Note: the PDK is modified. The flow below ran on IHP SG13G2 with a modified .lib file, in which the cells' delays, pin capacitances and power were randomly rescaled. The results are therefore not those of the original IHP SG13G2. The other PDK files (.lef, .gds, wire RC) are unchanged.

### config.mk
export PLATFORM = ihp-sg13g2
export DESIGN_NAME = morse_timing_receiver
export DESIGN_NICKNAME = d
export VERILOG_FILES = /design/src/rtl/morse_timing_receiver.sv
export SDC_FILE = /design/constraint.sdc
export NUM_CORES = 1
export LEC_CHECK = 0
export ABC_AREA = 1
export BUFFER_PORTS_ARGS = -buffer_cell sg13g2_buf_2
export CAP_MARGIN = 0
export CORE_MARGIN = 20
export CORE_UTILIZATION = 53
export DETAILED_ROUTE_END_ITERATION = 6
export GPL_TIMING_DRIVEN = 0
export LIB_FILES = /design/modified/sg13g2_stdcell_typ_1p20V_25C.lib
export PLACE_DENSITY = 0.74
export REMOVE_ABC_BUFFERS = 1
export SETUP_SLACK_MARGIN = 0.05
export SYNTH_ARGS = -nofsm -noshare
export SYNTH_HDL_FRONTEND = slang
export SYNTH_SLANG_ARGS = --single-unit
### constraint.sdc
create_clock -name clk -period 2.7 [get_ports clk]
set_input_delay 0.81 -clock clk [delete_from_list [all_inputs] [get_ports clk]]
set_output_delay 0.81 -clock clk [all_outputs]
set_load 0.005 [all_outputs]
### src/rtl/morse_timing_receiver.sv
// morse_timing_receiver: straight-key Morse receiver that times presses and releases
// to classify dots/dashes and detect character and word gaps.
// Ports:
//   clk        system clock
//   rst        asynchronous active-low reset
//   tick       one-cycle sample strobe; all timing counts ticks
//   key_in     debounced key level (1 = pressed), synchronous to clk
//   morse_code symbols of the last character, first symbol in bit 0, 1 = dash
//   morse_len  number of valid symbols in morse_code
//   code_valid one-cycle pulse when morse_code/morse_len update
//   word_gap   one-cycle pulse at a detected word gap
//   error      one-cycle pulse when a character is discarded (overflow / stuck key)
//   busy       high whenever the receiver is not idle
//   tone_out   sidetone square wave while keyed (only with MORSE_RX_SIDETONE_EN)
// Build option: define MORSE_RX_SIDETONE_EN to build the sidetone toggle register.
module morse_timing_receiver #(
    parameter int UNIT_TICKS = 200,
    parameter int MIN_TICKS  = 10,
    parameter int MAX_LEN    = 5
) (
    input  logic               clk,
    input  logic               rst,
    input  logic               tick,
    input  logic               key_in,
    output logic [MAX_LEN-1:0] morse_code,
    output logic [2:0]         morse_len,
    output logic               code_valid,
    output logic               word_gap,
    output logic               error,
    output logic               busy,
    output logic               tone_out
);
    localparam int CW = $clog2(8*UNIT_TICKS+1);
    localparam logic [CW-1:0] C_SAT  = CW'(8*UNIT_TICKS);
    localparam logic [CW-1:0] C_SAT1 = CW'(8*UNIT_TICKS-1);
    localparam logic [CW-1:0] C_MIN  = CW'(MIN_TICKS);
    localparam logic [CW-1:0] C_DASH = CW'(2*UNIT_TICKS);
    localparam logic [CW-1:0] C_CH   = CW'(2*UNIT_TICKS-1);
    localparam logic [CW-1:0] C_WD   = CW'(5*UNIT_TICKS-1);
    localparam logic [2:0]    C_MAXL = 3'(MAX_LEN);

    typedef enum logic [1:0] {IDLE, MARK, SPACE, WORD_WAIT} state_t;

    state_t             r_state, w_state;
    logic [CW-1:0]      r_cnt, w_cnt;
    logic [MAX_LEN-1:0] r_sr, w_sr;
    logic [2:0]         r_len, w_len;
    logic               r_flag, w_flag;
    logic               w_cv, w_err, w_wg;

    always_ff @(posedge clk or negedge rst) begin
        if (!rst) begin
            r_state    <= IDLE;
            r_cnt      <= '0;
            r_sr       <= '0;
            r_len      <= '0;
            r_flag     <= 1'b0;
            morse_code <= '0;
            morse_len  <= '0;
            code_valid <= 1'b0;
            error      <= 1'b0;
            word_gap   <= 1'b0;
        end else begin
            r_state    <= w_state;
            r_cnt      <= w_cnt;
            r_sr       <= w_sr;
            r_len      <= w_len;
            r_flag     <= w_flag;
            code_valid <= w_cv;
            error      <= w_err;
            word_gap   <= w_wg;
            if (w_cv) begin
                morse_code <= r_sr;
                morse_len  <= r_len;
            end
        end
    end

    always_comb begin
        w_state = r_state;
        w_cnt   = r_cnt;
        w_sr    = r_sr;
        w_len   = r_len;
        w_flag  = r_flag;
        w_cv    = 1'b0;
        w_err   = 1'b0;
        w_wg    = 1'b0;
        if (tick) begin
            case (r_state)
                IDLE: if (key_in) begin
                    w_state = MARK;
                    w_cnt   = CW'(1);
                end
                MARK: if (key_in) begin
                    w_cnt  = (r_cnt == C_SAT) ? r_cnt : r_cnt + CW'(1);
                    // stuck key flagged the tick the counter reaches saturation
                    w_flag = r_flag | (r_cnt >= C_SAT1);
                end else begin
                    w_cnt   = '0;
                    w_state = SPACE;
                    if (r_cnt >= C_SAT) begin
                        w_flag = 1'b1;
                    end else if (r_cnt < C_MIN) begin
                        w_state = (r_len != 3'd0) ? SPACE : IDLE;
                    end else if (r_len == C_MAXL) begin
                        w_flag = 1'b1;
                    end else begin
                        w_sr  = r_sr | (MAX_LEN'(r_cnt >= C_DASH) << r_len);
                        w_len = r_len + 3'd1;
                    end
                end
                SPACE: if (key_in) begin
                    w_state = MARK;
                    w_cnt   = CW'(1);
                end else if (r_cnt == C_CH) begin
                    w_err   = r_flag;
                    w_cv    = !r_flag && (r_len != 3'd0);
                    w_sr    = '0;
                    w_len   = '0;
                    w_flag  = 1'b0;
                    w_cnt   = '0;
                    w_state = WORD_WAIT;
                end else begin
                    w_cnt = r_cnt + CW'(1);
                end
                WORD_WAIT: if (key_in) begin
                    w_state = MARK;
                    w_cnt   = CW'(1);
                end else if (r_cnt == C_WD) begin
                    w_wg    = 1'b1;
                    w_cnt   = '0;
                    w_state = IDLE;
                end else begin
                    w_cnt = r_cnt + CW'(1);
                end
                default: w_state = IDLE;
            endcase
        end
    end

`ifdef MORSE_RX_SIDETONE_EN
    logic r_tone;
    always_ff @(posedge clk or negedge rst) begin
        if (!rst)
            r_tone <= 1'b0;
        else
            r_tone <= (r_state == MARK && key_in) ? (r_tone ^ tick) : 1'b0;
    end
`endif

    always_comb begin
        busy = (r_state != IDLE);
`ifdef MORSE_RX_SIDETONE_EN
        tone_out = r_tone;
`else
        tone_out = 1'b0;
`endif
    end
endmodule

### ihp-sg13g2_excerpts/config.mk
# From ihp-sg13g2/config.mk (excerpt)
# A value set with ?= is a default, which the design's own settings replace.
export DONT_USE_CELLS += \
sg13g2_lgcp_1 \
sg13g2_sighold \
sg13g2_slgcp_1 \
sg13g2_dfrbp_2
export IO_PLACER_V ?= Metal2
export IO_PLACER_H ?= Metal3
export MIN_ROUTING_LAYER    ?= Metal2
export MAX_ROUTING_LAYER    ?= Metal5
### ihp-sg13g2_excerpts/tech.lef
# From ihp-sg13g2/lef/sg13g2_tech.lef (excerpt)
LAYER Metal2
  TYPE ROUTING ;
  DIRECTION VERTICAL ;
  PITCH 0.48 ;
  WIDTH 0.20 ;
END Metal2
LAYER Metal3
  TYPE ROUTING ;
  DIRECTION HORIZONTAL ;
  PITCH 0.42 ;
  WIDTH 0.20 ;
END Metal3
LAYER Metal4
  TYPE ROUTING ;
  DIRECTION VERTICAL ;
  PITCH 0.48 ;
  WIDTH 0.20 ;
END Metal4
LAYER Metal5
  TYPE ROUTING ;
  DIRECTION HORIZONTAL ;
  PITCH 0.42 ;
  WIDTH 0.20 ;
END Metal5
# From ihp-sg13g2/lef/sg13g2_stdcell.lef (excerpt)
SITE CoreSite
  CLASS CORE ;
  SIZE 0.48 BY 3.78 ;
END CoreSite
### ihp-sg13g2_excerpts/setRC.tcl
# From ihp-sg13g2/setRC.tcl (excerpt)
# kohm/um and pF/um, for estimates until the routed wires are extracted.
set_layer_rc -layer Metal2 -resistance 2.53519E-03 -capacitance 1.69121E-04
set_layer_rc -layer Metal3 -resistance 1.54329E-03 -capacitance 1.82832E-04
set_layer_rc -layer Metal4 -resistance 6.31424E-04 -capacitance 1.66454E-04
set_layer_rc -layer Metal5 -resistance 6.84051E-04 -capacitance 8.57431E-05
set_wire_rc -signal -resistance 2.07259E-03 -capacitance 1.73072E-04
set_wire_rc -clock -resistance 2.48603E-03 -capacitance 1.44812E-04
### ihp-sg13g2_excerpts/modified/cells.lib
/* modified .lib: these are not the original PDK's values */
/* Excerpt of the modified library that the flow read. It holds, for a selection of cell families,
   the type with the most instances after synthesis (run 1). Some cells of the worst setup path
   after layout (run 1) are included. Some of that path's arcs have their delay table, with only the
   index points near the path's slews and loads. The other tables are samples, cut to their first
   index points. Everything else is left out. */
/* /design/modified/sg13g2_stdcell_typ_1p20V_25C.lib (modified) */
library (sg13g2_stdcell_typ_1p20V_25C) {
  delay_model : table_lookup;
  capacitive_load_unit (1,pf);
  leakage_power_unit : "1pW";
  time_unit : "1ns";
  voltage_unit : "1V";
  nom_voltage : 1.2;
  power_lut_template (POWER_7x7ds1) {
    variable_1 : input_transition_time;
    variable_2 : total_output_net_capacitance;
  }
  lu_table_template (TIMING_DELAY_7x7ds1) {
    variable_1 : input_net_transition;
    variable_2 : total_output_net_capacitance;
  }
  power_lut_template (passive_POWER_7x1ds1) {
    variable_1 : input_transition_time;
  }
  cell (sg13g2_a21o_1) {
    area : 12.7008;
    cell_leakage_power : 371.996;
    pin (X) {
      direction : "output";
      function : "((A1*A2)+B1)";
      timing () {
        related_pin : "A1";
        timing_sense : positive_unate;
        timing_type : combinational;
        cell_rise (TIMING_DELAY_7x7ds1) {
          index_1 ("0.0186, 0.0966, 0.174");
          index_2 ("0.001, 0.0234, 0.039");
          values ( \
            "0.0993455, 0.186296, 0.240432", \
            "0.143471, 0.230575, 0.284685", \
            "0.174742, 0.263227, 0.317379" \
          );
        }
      }
    }
    pin (A1) {
      direction : "input";
      capacitance : 0.00345133;
    }
    pin (A2) {
      direction : "input";
      capacitance : 0.00356532;
    }
    pin (B1) {
      direction : "input";
      capacitance : 0.00334217;
    }
  }
  cell (sg13g2_and3_1) {
    area : 12.7008;
    cell_leakage_power : 325.59;
    pin (X) {
      direction : "output";
      function : "(A*B*C)";
      timing () {
        related_pin : "A";
        timing_sense : positive_unate;
        timing_type : combinational;
        cell_rise (TIMING_DELAY_7x7ds1) {
          index_1 ("0.0186, 0.0966");
          index_2 ("0.001, 0.0234");
          values ( \
            "0.0952944, 0.175438", \
            "0.129002, 0.209687" \
          );
        }
      }
    }
    pin (A) {
      direction : "input";
      capacitance : 0.00306822;
    }
    pin (B) {
      direction : "input";
      capacitance : 0.00304244;
    }
    pin (C) {
      direction : "input";
      capacitance : 0.0030522;
    }
  }
  cell (sg13g2_buf_2) {
    area : 9.072;
    pin (X) {
      direction : "output";
      function : "A";
      timing () {
        related_pin : "A";
        timing_sense : positive_unate;
        timing_type : combinational;
        cell_fall (TIMING_DELAY_7x7ds1) {
          index_1 ("0.0186, 0.0966");
          index_2 ("0.001, 0.0468");
          values ( \
            "0.0860773, 0.172821", \
            "0.137233, 0.22581" \
          );
        }
      }
    }
    pin (A) {
      direction : "input";
      capacitance : 0.00306453;
    }
  }
  cell (sg13g2_buf_8) {
    area : 23.5872;
    cell_leakage_power : 1731.73;
    pin (X) {
      direction : "output";
      function : "A";
    }
    pin (A) {
      direction : "input";
      capacitance : 0.010022;
    }
  }
  cell (sg13g2_dfrbpq_1) {
    area : 48.9888;
    cell_leakage_power : 750.459;
    pin (Q) {
      direction : "output";
      function : "IQ";
      timing () {
        related_pin : "CLK";
        timing_sense : non_unate;
        timing_type : rising_edge;
        cell_rise (TIMING_DELAY_7x7ds1) {
          index_1 ("0.0186, 0.0966, 0.174");
          index_2 ("0.001, 0.0234, 0.039");
          values ( \
            "0.121923, 0.172814, 0.2066", \
            "0.151229, 0.202568, 0.236445", \
            "0.171251, 0.222495, 0.256363" \
          );
        }
      }
    }
    pin (CLK) {
      direction : "input";
      capacitance : 0.00252041;
      internal_power () {
        rise_power (passive_POWER_7x1ds1) {
          index_1 ("0.0186, 0.0966");
          values ( \
            "0.0108259, 0.0104473" \
          );
        }
      }
    }
    pin (D) {
      direction : "input";
      capacitance : 0.00129185;
    }
    pin (RESET_B) {
      direction : "input";
      capacitance : 0.00462886;
    }
    ff (IQ,IQN) {
      clear : "RESET_B'";
      clocked_on : "CLK";
      next_state : "D";
    }
  }
  cell (sg13g2_inv_1) {
    area : 5.4432;
    cell_leakage_power : 93.2447;
    pin (Y) {
      direction : "output";
      function : "!(A)";
      timing () {
        related_pin : "A";
        timing_sense : negative_unate;
        timing_type : combinational;
        cell_rise (TIMING_DELAY_7x7ds1) {
          index_1 ("0.0186, 0.0966, 0.174");
          index_2 ("0.001, 0.0234, 0.039");
          values ( \
            "0.0277623, 0.114611, 0.172985", \
            "0.0537751, 0.171962, 0.232662", \
            "0.0667701, 0.217391, 0.28517" \
          );
        }
      }
      internal_power () {
        related_pin : "A";
        rise_power (POWER_7x7ds1) {
          index_1 ("0.0186, 0.0966");
          index_2 ("0.001, 0.0234");
          values ( \
            "0.00255086, 0.00328025", \
            "0.00255011, 0.00287423" \
          );
        }
      }
    }
    pin (A) {
      direction : "input";
      capacitance : 0.00266673;
    }
  }
  cell (sg13g2_mux2_2) {
    area : 19.9584;
    cell_leakage_power : 801.066;
    pin (X) {
      direction : "output";
      function : "(!S*A0)+(S*A1)";
      timing () {
        related_pin : "A0";
        timing_sense : positive_unate;
        timing_type : combinational;
        cell_rise (TIMING_DELAY_7x7ds1) {
          index_1 ("0.0186, 0.0966, 0.174");
          index_2 ("0.001, 0.0468, 0.078");
          values ( \
            "0.105313, 0.196282, 0.24801", \
            "0.149396, 0.240888, 0.29253", \
            "0.181421, 0.274834, 0.32646" \
          );
        }
      }
    }
    pin (A0) {
      direction : "input";
      capacitance : 0.00365915;
    }
    pin (A1) {
      direction : "input";
      capacitance : 0.00379536;
    }
    pin (S) {
      direction : "input";
      capacitance : 0.00665568;
    }
  }
  cell (sg13g2_nand2_1) {
    area : 7.2576;
    cell_leakage_power : 106.432;
    pin (Y) {
      direction : "output";
      function : "!(A*B)";
      internal_power () {
        related_pin : "B";
        rise_power (POWER_7x7ds1) {
          index_1 ("0.0186, 0.0966");
          index_2 ("0.001, 0.0234");
          values ( \
            "0.00222505, 0.00239335", \
            "0.00205104, 0.00223807" \
          );
        }
      }
    }
    pin (A) {
      direction : "input";
      capacitance : 0.00305909;
    }
    pin (B) {
      direction : "input";
      capacitance : 0.00315681;
    }
  }
  cell (sg13g2_nand2_2) {
    area : 10.8864;
    pin (Y) {
      direction : "output";
      function : "!(A*B)";
      timing () {
        related_pin : "A";
        timing_sense : negative_unate;
        timing_type : combinational;
        cell_fall (TIMING_DELAY_7x7ds1) {
          index_1 ("0.0966, 0.174");
          index_2 ("0.001, 0.0468, 0.078");
          values ( \
            "0.0501241, 0.174982, 0.244307", \
            "0.0622732, 0.212018, 0.285596" \
          );
        }
      }
    }
    pin (A) {
      direction : "input";
      capacitance : 0.00592712;
    }
    pin (B) {
      direction : "input";
      capacitance : 0.00605592;
    }
  }
  cell (sg13g2_nor2_1) {
    area : 7.2576;
    cell_leakage_power : 166.676;
    pin (Y) {
      direction : "output";
      function : "!(A+B)";
    }
    pin (A) {
      direction : "input";
      capacitance : 0.0040137;
    }
    pin (B) {
      direction : "input";
      capacitance : 0.00385316;
    }
  }
  cell (sg13g2_nor3_2) {
    area : 16.3296;
    pin (Y) {
      direction : "output";
      function : "!(A+B+C)";
      timing () {
        related_pin : "C";
        timing_sense : negative_unate;
        timing_type : combinational;
        cell_rise (TIMING_DELAY_7x7ds1) {
          index_1 ("0.0186, 0.0966");
          index_2 ("0.001, 0.0468");
          values ( \
            "0.0504647, 0.276343", \
            "0.0757849, 0.308295" \
          );
        }
      }
    }
    pin (A) {
      direction : "input";
      capacitance : 0.00760279;
    }
    pin (B) {
      direction : "input";
      capacitance : 0.00759238;
    }
    pin (C) {
      direction : "input";
      capacitance : 0.00735484;
    }
  }
  cell (sg13g2_o21ai_1) {
    area : 9.072;
    cell_leakage_power : 235.55;
    pin (Y) {
      direction : "output";
      function : "!((A1+A2)*B1)";
      timing () {
        related_pin : "A2";
        timing_sense : negative_unate;
        timing_type : combinational;
        cell_rise (TIMING_DELAY_7x7ds1) {
          index_1 ("0.0966, 0.174, 0.3294");
          index_2 ("0.001, 0.0234, 0.039");
          values ( \
            "0.116904, 0.335149, 0.478422", \
            "0.144361, 0.381437, 0.525293", \
            "0.183974, 0.467484, 0.619817" \
          );
        }
      }
    }
    pin (A1) {
      direction : "input";
      capacitance : 0.00286582;
    }
    pin (A2) {
      direction : "input";
      capacitance : 0.00283951;
    }
    pin (B1) {
      direction : "input";
      capacitance : 0.00272819;
    }
  }
  cell (sg13g2_tielo) {
    area : 7.2576;
    cell_leakage_power : 90.8214;
    pin (L_LO) {
      direction : "output";
      function : "0";
    }
  }
  cell (sg13g2_xor2_1) {
    area : 14.5152;
    cell_leakage_power : 347.456;
    pin (X) {
      direction : "output";
      function : "(A^B)";
      timing () {
        related_pin : "A";
        timing_sense : non_unate;
        timing_type : combinational;
        cell_rise (TIMING_DELAY_7x7ds1) {
          index_1 ("0.0186, 0.0966");
          index_2 ("0.001, 0.0234, 0.039");
          values ( \
            "0.0722332, 0.23452, 0.345671", \
            "0.107428, 0.275233, 0.386745" \
          );
        }
      }
    }
    pin (A) {
      direction : "input";
      capacitance : 0.00545801;
    }
    pin (B) {
      direction : "input";
      capacitance : 0.00487883;
    }
  }
}
Results with the modified .lib:
# Use of the excerpt's cells after synthesis (run 1)

Instances and area:

| cell type        | count | area (sq um) |
|---|---|---|
| nand2_1          | 84    | 609.6 |
| inv_1            | 34    | 185.1 |
| dfrbpq_1         | 33    | 1,616.6 |
| nor2_1           | 20    | 145.2 |
| o21ai_1          | 16    | 145.2 |
| nand2_2          | 7     | 76.2 |
| nor3_2           | 2     | 32.7 |
| a21o_1           | 2     | 25.4 |
| buf_8            | 1     | 23.6 |
| mux2_2           | 1     | 20.0 |
| xor2_1           | 1     | 14.5 |
| and3_1           | 1     | 12.7 |
| tielo            | 1     | 7.3 |
| other types (15) | 64    | 624.1 |
| all cells        | 267   | 3,538.0 |

# Cell delays on the worst setup path of the routed design (run 1)

Loads are pin plus wire capacitance. Wire resistance can move a delay away from a plain table lookup.

Path type: in2reg
Arrival at the input port: 0.8100 ns

Arc by arc:

| cell type | pins    | edges        | input wire delay (ns) | slew at the input (ns) | output load (pF) | arc delay (ns) |
|---|---|---|---|---|---|---|
| buf_2     | A to X  | fall to fall | 0.0000                | 0.0001                 | 0.0362           | 0.1399 |
| nor2_2    | A to Y  | fall to rise | 0.0006                | 0.0946                 | 0.0192           | 0.1331 |
| nand2_2   | A to Y  | rise to fall | 0.0000                | 0.1262                 | 0.0182           | 0.1052 |
| nor3_2    | C to Y  | fall to rise | 0.0002                | 0.0826                 | 0.0076           | 0.1043 |
| nand2_2   | A to Y  | rise to fall | 0.0001                | 0.0984                 | 0.0139           | 0.0856 |
| buf_1     | A to X  | fall to fall | 0.0001                | 0.0654                 | 0.0316           | 0.2070 |
| buf_1     | A to X  | fall to fall | 0.0000                | 0.1462                 | 0.0286           | 0.2359 |
| o21ai_1   | A2 to Y | fall to rise | 0.0001                | 0.1343                 | 0.0047           | 0.1677 |

Arrival time: 1.9902 ns
Required time: 2.9309 ns
Slack: 0.9407 ns

Results with the modified .lib:
==> flow_summary.toml, run 1 <==
[sta]
finalSetupViolations = 0
post-route-min-period_ps = 1760
fin_crit_sh_pct = 65.2
finalHoldViolCount = 0
finalSetupTns_ps = 0
fanout_violations = 0
rsz0062_at_grt = "no"
tightest_slew_ps = 397
maxSlewHeadroom_pct = 84.2
worst_slack_ps = 941
slew_viol_final = 0
finClkSkew_ps = 10.1
clock.fmax_mhz = 568

[critical_path]
rr_worst_depth = 9
endpoint_kind = "flop"
cp_data_arrival_time_ps = 1990
crit_chain = "buf_2 > nor2_2 > nand2_2 > nor3_2 > nand2_2 > buf_1 > buf_1 > o21ai_1"
cp_max_fo = 8
required_ps = 2930
max_stage_delay_ps = 240
slowest_stage = "buf_1"
r2r-start = "r_cnt[4]"
path_buf_inv = 3
r2r_setup_slack_ps = 1040
path_class = "in -> reg"
cp-start-kind = "primary input"
path_delay_family = "buffers and inverters"
reg2reg_to = "morse_code[4]"

[layout]
area_growth_syn_to_layout_pct = 8.77
layout_common_cells = "nand2_1 (84), inv_1 (41), dfrbpq_1 (33), nor2_1 (20), o21ai_1 (16)"
final_common_cell = "nand2_1"
layout.nets = 301
postLayoutCoreUtil_pct = 62.8
antenna_cells = 0
drive_above_1_share_pct = 15.6

[detailed_routing]
wl_metal2_mm = 2.80
first_pass_iters = 4
wl_metal4_um = 126
wl_per_cell_um = 20.0
wirelength_mm = 6.04
drtIter0Drc = 77
ant_nets = 0
via_count = 1707
viasPerCell = 5.65
wl_metal3_mm = 3.09
drcViolationCount = 0

[floorplanning]
die_y_um = 122
initial_core_util_pct = 57.7
core_area_mm2 = 0.00613
die_area_mm2 = 0.0148
rows = 20
io_pins = 17
tapCellCount = 0
die_x_um = 122

[global_routing]
grt_pass1_wl_mm = 9.84
track_usage_pct = 6.17
grt_overflow = 0
grt_pass1_vias = 1729
grt_max_degree = 9
antenna_found_initial = 0

[clocking]
clk_latency_ps = 350
clkTransAtPathRegs_ps = 60
cts_sinks = 33
cts_tree = "done"
post-cts-setup-buffer-count = 0
htree_levels = 3
cts_root_buf = "buf_4"
post_cts_resized = 0
numCtsBuffers = 9
clock_path_buffers = 2
holdBufCountCts = 0

[yosys]
synth-simple-area-share_pct = 39.6
syn-cell-area_mm2 = 0.00354
syn_avg_cell_area_um2 = 13.3
synth_cell_types = 28
synthMuxAreaShare_pct = 0.564
ys_warn_count = 1
synth-seq-cells = 33
postSynthCellCount = 267
synth_compound_area_share_pct = 5.38
synth-xor-area-share_pct = 0.410
synth_comb_area_leader = "simple AND/OR/NAND/NOR gates"
ys_seq_area_share_pct = 45.7

[power]
power_density_mw_per_mm2 = 379
p_leak_nw = 250
ir_drop_v = 0.0161

[min_path]
hold_start = "r_sr[2]"
min_path_cells = 2
holdPathEnd = "r_sr[2]"
worstHoldPathType = "reg -> reg"

[placement]
dp_hpwl_mm = 4.68
portBuffers = 15
place.gp.congestion = 0.483
place_ws_ps = 590

[flow_run]
maxCapViolCount = 0

[status]
status = "finished, final reports clean"
[sequential cells by signal (all words and copies together), names as in the netlist]
register,cells
r_cnt,11
morse_code,5
r_sr,5
morse_len,3
r_len,3
r_state,2
code_valid,1
error,1
r_flag,1
word_gap,1
[worst max path at each step]
| stage | start | endpoint | depth (start not counted) |
|---|---|---|---|
| after CTS | key_in | morse_code[4] | 8 |
| final | key_in | morse_code[4] | 8 |
| after global routing | key_in | morse_code[4] | 8 |
| after floorplan | key_in | r_cnt[5] | 9 |
| after global placement | key_in | r_cnt[5] | 10 |
| after detailed placement | key_in | morse_code[4] | 8 |
[worst reg2reg max path: cells and delay by family, from the launching register on]
| family | cells | stage delay (ps) |
|---|---|---|
| buffers and inverters | 4 | 600 |
| and+or+nand+nor | 4 | 600 |
| DFF | 1 | 190 |
| AOI/OAI and AO/OA | 1 | 170 |
[per-layer routing]
metal | share of wire [%] | GRT usage, %
Metal5 | 0.25 | 0
Metal2 | 46 | 13.4
Metal4 | 2.1 | 0.0326
Metal3 | 51 | 11.4
[logic make-up (layout without fill, tap and decap cells)]
family,Yosys count,in the layout
buffers and inverters,43,78
multiplexers,1,1
flip-flops,33,33
other,1,1
AO/OA/AOI/OAI,20,20
XOR/XNOR,1,1
AND/OR/NAND/NOR,168,168
[cells in the mapped netlist (all sizes together)]
cell | n | share of area (%)
nand2 | 91 | 19
inv | 40 | 6.9
dfrbpq | 33 | 46
nor2 | 26 | 5.9
o21ai | 16 | 4.1
nand3 | 15 | 3.8
nand2b | 13 | 3.3
nor3 | 10 | 3.0
nand4 | 5 | 1.5
nor2b | 4 | 1.1
buf | 3 | 1.3
nand3b | 3 | 1.1
a21o | 2 | 0.72
a21oi | 1 | 0.26
a22oi | 1 | 0.31
and3 | 1 | 0.36
mux2 | 1 | 0.56
tielo | 1 | 0.21
xor2 | 1 | 0.41
[where the power goes]
part | switching [mW] | total [mW] | internal, mW
clock network | 0.121 | 0.317 | 0.196
logic | 0.192 | 0.345 | 0.154
registers | 0.0587 | 0.798 | 0.739
total | 0.372 | 1.46 | 1.09
[final cells by class]
class	count	area, um^2
timing repair buffer	22	187
inverter	40	243
sequential	33	1620
tie	1	7.26
clock inverter	7	38.1
multi-input combinational	190	1630
clock buffer	9	131
fill	346	2280
[per-stage QoR]
stage / total power, mW / instance area, um^2 / hold WS (ps) / instances
2_1_floorplan: 1.07 / 3490 / 228 / 264
3_3_place_gp: 1.14 / 3630 / 236 / 279
3_5_place_dp: 1.15 / 3680 / 239 / 286
4_1_cts: 1.47 / 3850 / 253 / 302
5_1_grt: 1.54 / 3850 / 265 / 302
6_report: 1.46 / 3850 / 256 / 302
Power figures use the tool's default switching activity.
==> run 2, diff against run 1 <==
--- a/config.mk
+++ b/config.mk
@@ -13,7 +13,7 @@
 export DETAILED_ROUTE_END_ITERATION = 6
 export GPL_TIMING_DRIVEN = 0
 export LIB_FILES = /design/modified/sg13g2_stdcell_typ_1p20V_25C.lib
-export PLACE_DENSITY = 0.74
+export PLACE_DENSITY = 0.77
 export REMOVE_ABC_BUFFERS = 1
 export SETUP_SLACK_MARGIN = 0.05
 export SYNTH_ARGS = -nofsm -noshare
==> constraint.sdc (replaced) <==
create_clock -name clk -period 1.5 [get_ports clk]
set_input_delay 0.45 -clock clk [delete_from_list [all_inputs] [get_ports clk]]
set_output_delay 0.45 -clock clk [all_outputs]
set_load 0.005 [all_outputs]
Results with the modified .lib:
==> flow_summary.toml, run 2 (same netlist as run 1, synthesis figures left out) <==
[global_routing]
grt_pass1_vias = 1778
track_usage_pct = 5.93
antenna_found_initial = 0
globalRoutemetal2Util_pct = 12.8
busiest_layer = "Metal2"
use_metal3_pct = 11.1
grt_pass1_wl_mm = 9.68
grt_overflow = 0
metal4_usage_pct = 0
grt_max_degree = 9

[clocking]
cts_tree = "done"
clock_path_buffers = 2
clkTransAtPathRegs_ps = 60
clk_latency_ps = 340
numCtsBuffers = 9
cts_sinks = 33
htree_levels = 3
cts_root_buf = "buf_4"
holdBufCountCts = 0

[power]
p_leak_nw = 245
combPwrFrac_pct = 24.4
power_density_mw_per_mm2 = 671
ir_drop_v = 0.00843
internal_power_mw = 1.98
p_sw_uw = 665
power_frac_seq_pct = 54.2
p_sw_share_pct = 25.1
power_mw = 2.64
clockPowerShare_pct = 21.4

[floorplanning]
die_area_mm2 = 0.0148
rows = 20
initial_core_util_pct = 57.7
io_pins = 17
core_area_mm2 = 0.00613
die_x_um = 122
tapCellCount = 0
die_y_um = 122

[layout]
regMostFlops = "r_cnt"
largestRegisters = "r_cnt x11, morse_code x5, r_sr x5"
largest_register_ffs = 11
area_growth_syn_to_layout_pct = 11.3
layout_common_cells = "nand2_1 (84), inv_1 (41), dfrbpq_1 (32), nor2_1 (20), buf_2 (19)"
final_common_cell = "nand2_1"
antenna_cells = 0
drive_above_1_share_pct = 17.0
fill_cells = 340
layout.nets = 311

[sta]
post-route-min-period_ps = 1350
finClkSkew_ps = 6.91
rsz0062_at_grt = "no"
finalHoldViolCount = 0
finalSetupViolations = 0
fanout_violations = 0
fin_crit_sh_pct = 90.3
whs_ps = 253
slew_viol_final = 0
finalSetupTns_ps = 0
tightest_slew_ps = 315
clock.fmax_mhz = 739
worst_slack_ps = 146
maxSlewHeadroom_pct = 87.4

[detailed_routing]
wl_per_cell_um = 18.5
first_pass_iters = 4
viasPerCell = 5.54
via_count = 1729
ant_nets = 0
wirelength_mm = 5.78
drtIter0Drc = 86
drcViolationCount = 0

[critical_path]
endpoint_kind = "flop"
path_delay_family = "buffers and inverters"
path_class = "in -> reg"
crit_chain = "buf_2 > inv_1 > nand3_1 > nand2_1 > inv_1 > nand2_2 > buf_1 > nor2_1 > nand2_1 > inv_1 > nor2_1"
r2r_setup_slack_ps = 200
max_stage_delay_ps = 150
cp_data_arrival_time_ps = 1600
path_buf_inv = 5
path_common_cell = "inv_1"
required_ps = 1750
cp_max_fo = 7
cp-start-kind = "primary input"
slowest_stage = "buf_2"

[status]
status = "finished, final reports clean"

[placement]
dp_hpwl_mm = 4.38
place_ws_ps = -185
place.gp.congestion = 0.483
portBuffers = 15

[min_path]
worstHoldPathType = "reg -> reg"

[flow_run]
maxCapViolCount = 0
-- run 2: cell types whose count changed in the layout (fill, tap and decap cells not counted) --
| cell | previous run | this run |
|---|---|---|
| buf_2 | 15 | 19 |
| buf_4 | 9 | 10 |
| dfrbpq_2 | 0 | 1 |
| dfrbpq_1 | 33 | 32 |
| buf_1 | 7 | 12 |
-- run 2: worst paths after layout --
| check | to | from | depth (start not counted) |
|---|---|---|---|
| max | r_cnt[5] | key_in | 11 |
| min | r_sr[2] | r_sr[2] | 2 |
| max reg2reg | r_cnt[10] | r_cnt[1] | 9 |
| min reg2reg | r_sr[2] | r_sr[2] | 2 |
| max in group asynchronous | r_cnt[5] | rst | 4 |
| min in group asynchronous | r_sr[0] | rst | 2 |
-- run 2: power by group through the flow --
stage | logic, mW | clock network (mW) | registers, mW
detailed placement | 0.619 | 0 | 1.45
finish | 0.645 | 0.565 | 1.43
CTS | 0.622 | 0.582 | 1.43
global placement | 0.603 | 0 | 1.45
global route | 0.721 | 0.617 | 1.44
floorplan | 0.490 | 0 | 1.43
-- run 2: worst reg2reg max path: stages, from the launching register on --
cell,delay [ps]
dfrbpq_1,180
nand3_1,140
buf_2,180
nor2_2,100
nand4_1,160
nor2_2,170
nand3_1,140
nand2_1,60
nand2_1,50
inv_1,40
-- run 2: cell type report --
| cell class | instances | area, um^2 | share of cell area (%) |
|---|---|---|---|
| Clock inverter | 7 | 38.1 | 0.968 |
| Tie cell | 1 | 7.26 | 0.184 |
| Sequential cell | 33 | 1620 | 41.1 |
| Inverter | 40 | 243 | 6.18 |
| Clock buffer | 9 | 131 | 3.32 |
| Multi-Input combinational cell | 190 | 1630 | 41.3 |
| Timing Repair Buffer | 32 | 274 | 6.96 |
-- run 2: routing by layer --
layer / share of wire [%] / wire (um)
Metal5: 0.40 / 23
Metal3: 50 / 2910
Metal2: 47 / 2710
Metal4: 2.3 / 135
-- run 2: timing repair --
action	in CTS	in global routing
setup buffers	3	7
pin swaps	2	5
resized for setup	1	5
endpoints found under the setup margin	8	17
-- run 2: through the flow --
stage | util (%) | cells | cell area [um^2]
after floorplan | - | 264 | 3490
after global placement | 59.2 | 279 | 3630
after detailed placement | 60.1 | 287 | 3690
after CTS | 63.3 | 306 | 3880
after global routing | 64.2 | 312 | 3940
final | 64.2 | 312 | 3940
==> run 3, diff against run 2 <==
--- a/config.mk
+++ b/config.mk
@@ -5,7 +5,6 @@
 export SDC_FILE = /design/constraint.sdc
 export NUM_CORES = 1
 export LEC_CHECK = 0
-export ABC_AREA = 1
 export BUFFER_PORTS_ARGS = -buffer_cell sg13g2_buf_2
 export CAP_MARGIN = 0
 export CORE_MARGIN = 20
Results with the modified .lib:
==> flow_summary.toml, run 3 <==
[status]
status = "finished, final reports clean"

[yosys]
synth_top_flop_cell = "dfrbpq_1"
synth.top_cells.by_area = "dfrbpq_1 (50%), a21oi_1 (5.3%), o21ai_1 (5.3%), nand2_1 (4.3%), nor2_1 (3.8%)"
postSynthCellCount = 200
yosys.area.top_type = "dfrbpq_1"
synth_common_cells = "dfrbpq_1 (33), a21oi_1 (19), nand2_1 (19), o21ai_1 (19), nor2_1 (17)"
ys_warn_count = 1
ys_seq_area_share_pct = 50.0
yosysMostFrequentCell = "dfrbpq_1"
syn-cell-area_mm2 = 0.00323
synth_top_area_share_pct = 50.0
synth_cell_types = 34
syn_avg_cell_area_um2 = 16.2
synth-seq-cells = 33

[critical_path]
cp_max_fo = 8
required_ps = 1750
endpoint_kind = "flop"
cp_data_arrival_time_ps = 1670
cp-start-kind = "primary input"
path_class = "in -> reg"

[clocking]
cts_tree = "done"
holdBufCountCts = 0
clock_path_buffers = 2
cts_root_buf = "buf_4"
htree_levels = 3
numCtsBuffers = 9
cts_sinks = 33
clkTransAtPathRegs_ps = 60
clk_latency_ps = 340

[placement]
place_ws_ps = -665
place_area_mm2 = 0.00338
dp_hpwl_mm = 4.39
place.gp.congestion = 0.472
portBuffers = 15

[layout]
multi_input_area_mm2 = 0.00149
fill_cells = 280
largest_register_ffs = 11
layout.nets = 244
layout_common_cells = "dfrbpq_1 (33), nand2_1 (19), o21ai_1 (19), buf_2 (19)"
regMostFlops = "r_cnt"
drive_above_1_share_pct = 19.2
area_growth_syn_to_layout_pct = 14.6
seq_area_mm2 = 0.00162
largestRegisters = "r_cnt x11, morse_code x5, r_sr x5"
final_common_cell = "dfrbpq_1"
fin_area_mm2 = 0.00371
antenna_cells = 0

[sta]
post-route-min-period_ps = 1420
finalSetupViolations = 0
tightest_slew_ps = 311
finClkSkew_ps = 11.4
maxSlewHeadroom_pct = 87.6
finalHoldViolCount = 0
fanout_violations = 0
rsz0062_at_grt = "yes"
worst_slack_ps = 82.6
clock.fmax_mhz = 706
slew_viol_final = 0
fin_crit_sh_pct = 94.5

[power]
ir_drop_v = 0.00454
power_density_mw_per_mm2 = 631
p_leak_nw = 227

[global_routing]
grt_pass1_wl_mm = 9.11
grt_max_degree = 9
grt_overflow = 0
grt_pass1_vias = 1522
track_usage_pct = 5.98
antenna_found_initial = 0

[min_path]
worstHoldPathType = "reg -> reg"

[floorplanning]
tapCellCount = 0
die_area_mm2 = 0.0139
initial_core_util_pct = 57.9
rows = 19
die_y_um = 118
core_area_mm2 = 0.00558
io_pins = 17
die_x_um = 118

[flow_run]
maxCapViolCount = 0

[detailed_routing]
wl_per_cell_um = 23.9
viasPerCell = 6.70
first_pass_iters = 4
ant_nets = 0
drcViolationCount = 0
drtIter0Drc = 128
wirelength_mm = 5.87
via_count = 1642
## run 3: changes by cell type in the layout (fill, tap and decap cells not counted), sizes merged, moves of 6 or more
cell    delta
inv       -26
a21oi     +18
nand2     -72
nand2b     -6
nor2       -7
## run 3: layer usage
layer   wire length [um]  GRT usage, %  vias to the layer above
Metal5                 0             0                        -
Metal4               407         0.102                        0
Metal3              2460          8.86                       70
Metal2              3000          15.9                      762
Metal1                 -             -                      810
## run 3: power breakdown
| part | total [mW] | switching (mW) | internal, mW |
|---|---|---|---|
| registers | 1.31 | 0.0732 | 1.24 |
| clock network | 0.556 | 0.203 | 0.352 |
| logic | 0.476 | 0.244 | 0.231 |
## run 3: final cells by class
cell class	instances	area share, %
clock inverters	7	1.03
clock buffers	9	3.52
flip-flops and latches	33	43.6
tie cells	1	0.196
multi-input cells	147	40.2
repair buffers	34	9.25
inverters	14	2.20
## run 3: path summary, 6_finish.rpt
path / cells past startpoint / slack (ps) / to / start
worst min register to register: 2 / 250 / r_sr[3] / r_sr[3]
worst max register to register: 6 / 130 / r_cnt[8] / r_cnt[2]
worst max-delay path: 7 / 80 / r_len[2] / tick
max in group asynchronous: 4 / 210 / r_len[0] / rst
worst min-delay path: 2 / 250 / r_sr[3] / r_sr[3]
min in group asynchronous: 2 / 490 / r_sr[4] / rst
## run 3: cell families (layout without fill, tap and decap cells)
family | count (synthesis) | count (layout) | synth area share [%]
DFF | 33 | 33 | 50.0
AOI/OAI and AO/OA | 45 | 45 | 13.5
xor gates and xnor gates | 7 | 7 | 3.14
and+or+nand+nor | 91 | 91 | 26.4
other | 1 | 1 | 0.224
muxes | 4 | 4 | 2.24
buffers and inverters | 19 | 64 | 4.49
## run 3: per-stage QoR
step / util [%] / std cells / setup TNS [ps] / hold WS, ps / power (mW)
2_1_floorplan: - / 195 / -1070 / 231 / 1.58
3_3_place_gp: 59.1 / 210 / -6710 / 238 / 1.66
3_5_place_dp: 60.5 / 221 / -13940 / 243 / 1.70
4_1_cts: 64.5 / 241 / 0 / 255 / 2.27
5_1_grt: 66.4 / 245 / 0 / 268 / 2.44
6_report: 66.4 / 245 / 0 / 252 / 2.34
## run 3: repair_timing
action                                  4_1_cts  5_1_grt
endpoints found under the setup margin       25       22
hold endpoints to repair                      0        0
pin swaps                                     2        6
gates resized for setup                       8       11
setup buffers                                 4        4
## run 3: critical path, stage by stage
cell     delay [ps]
buf_2            90
buf_2           200
inv_2           140
a21oi_1         170
and4_1          280
nand3_1         140
mux2_1          190
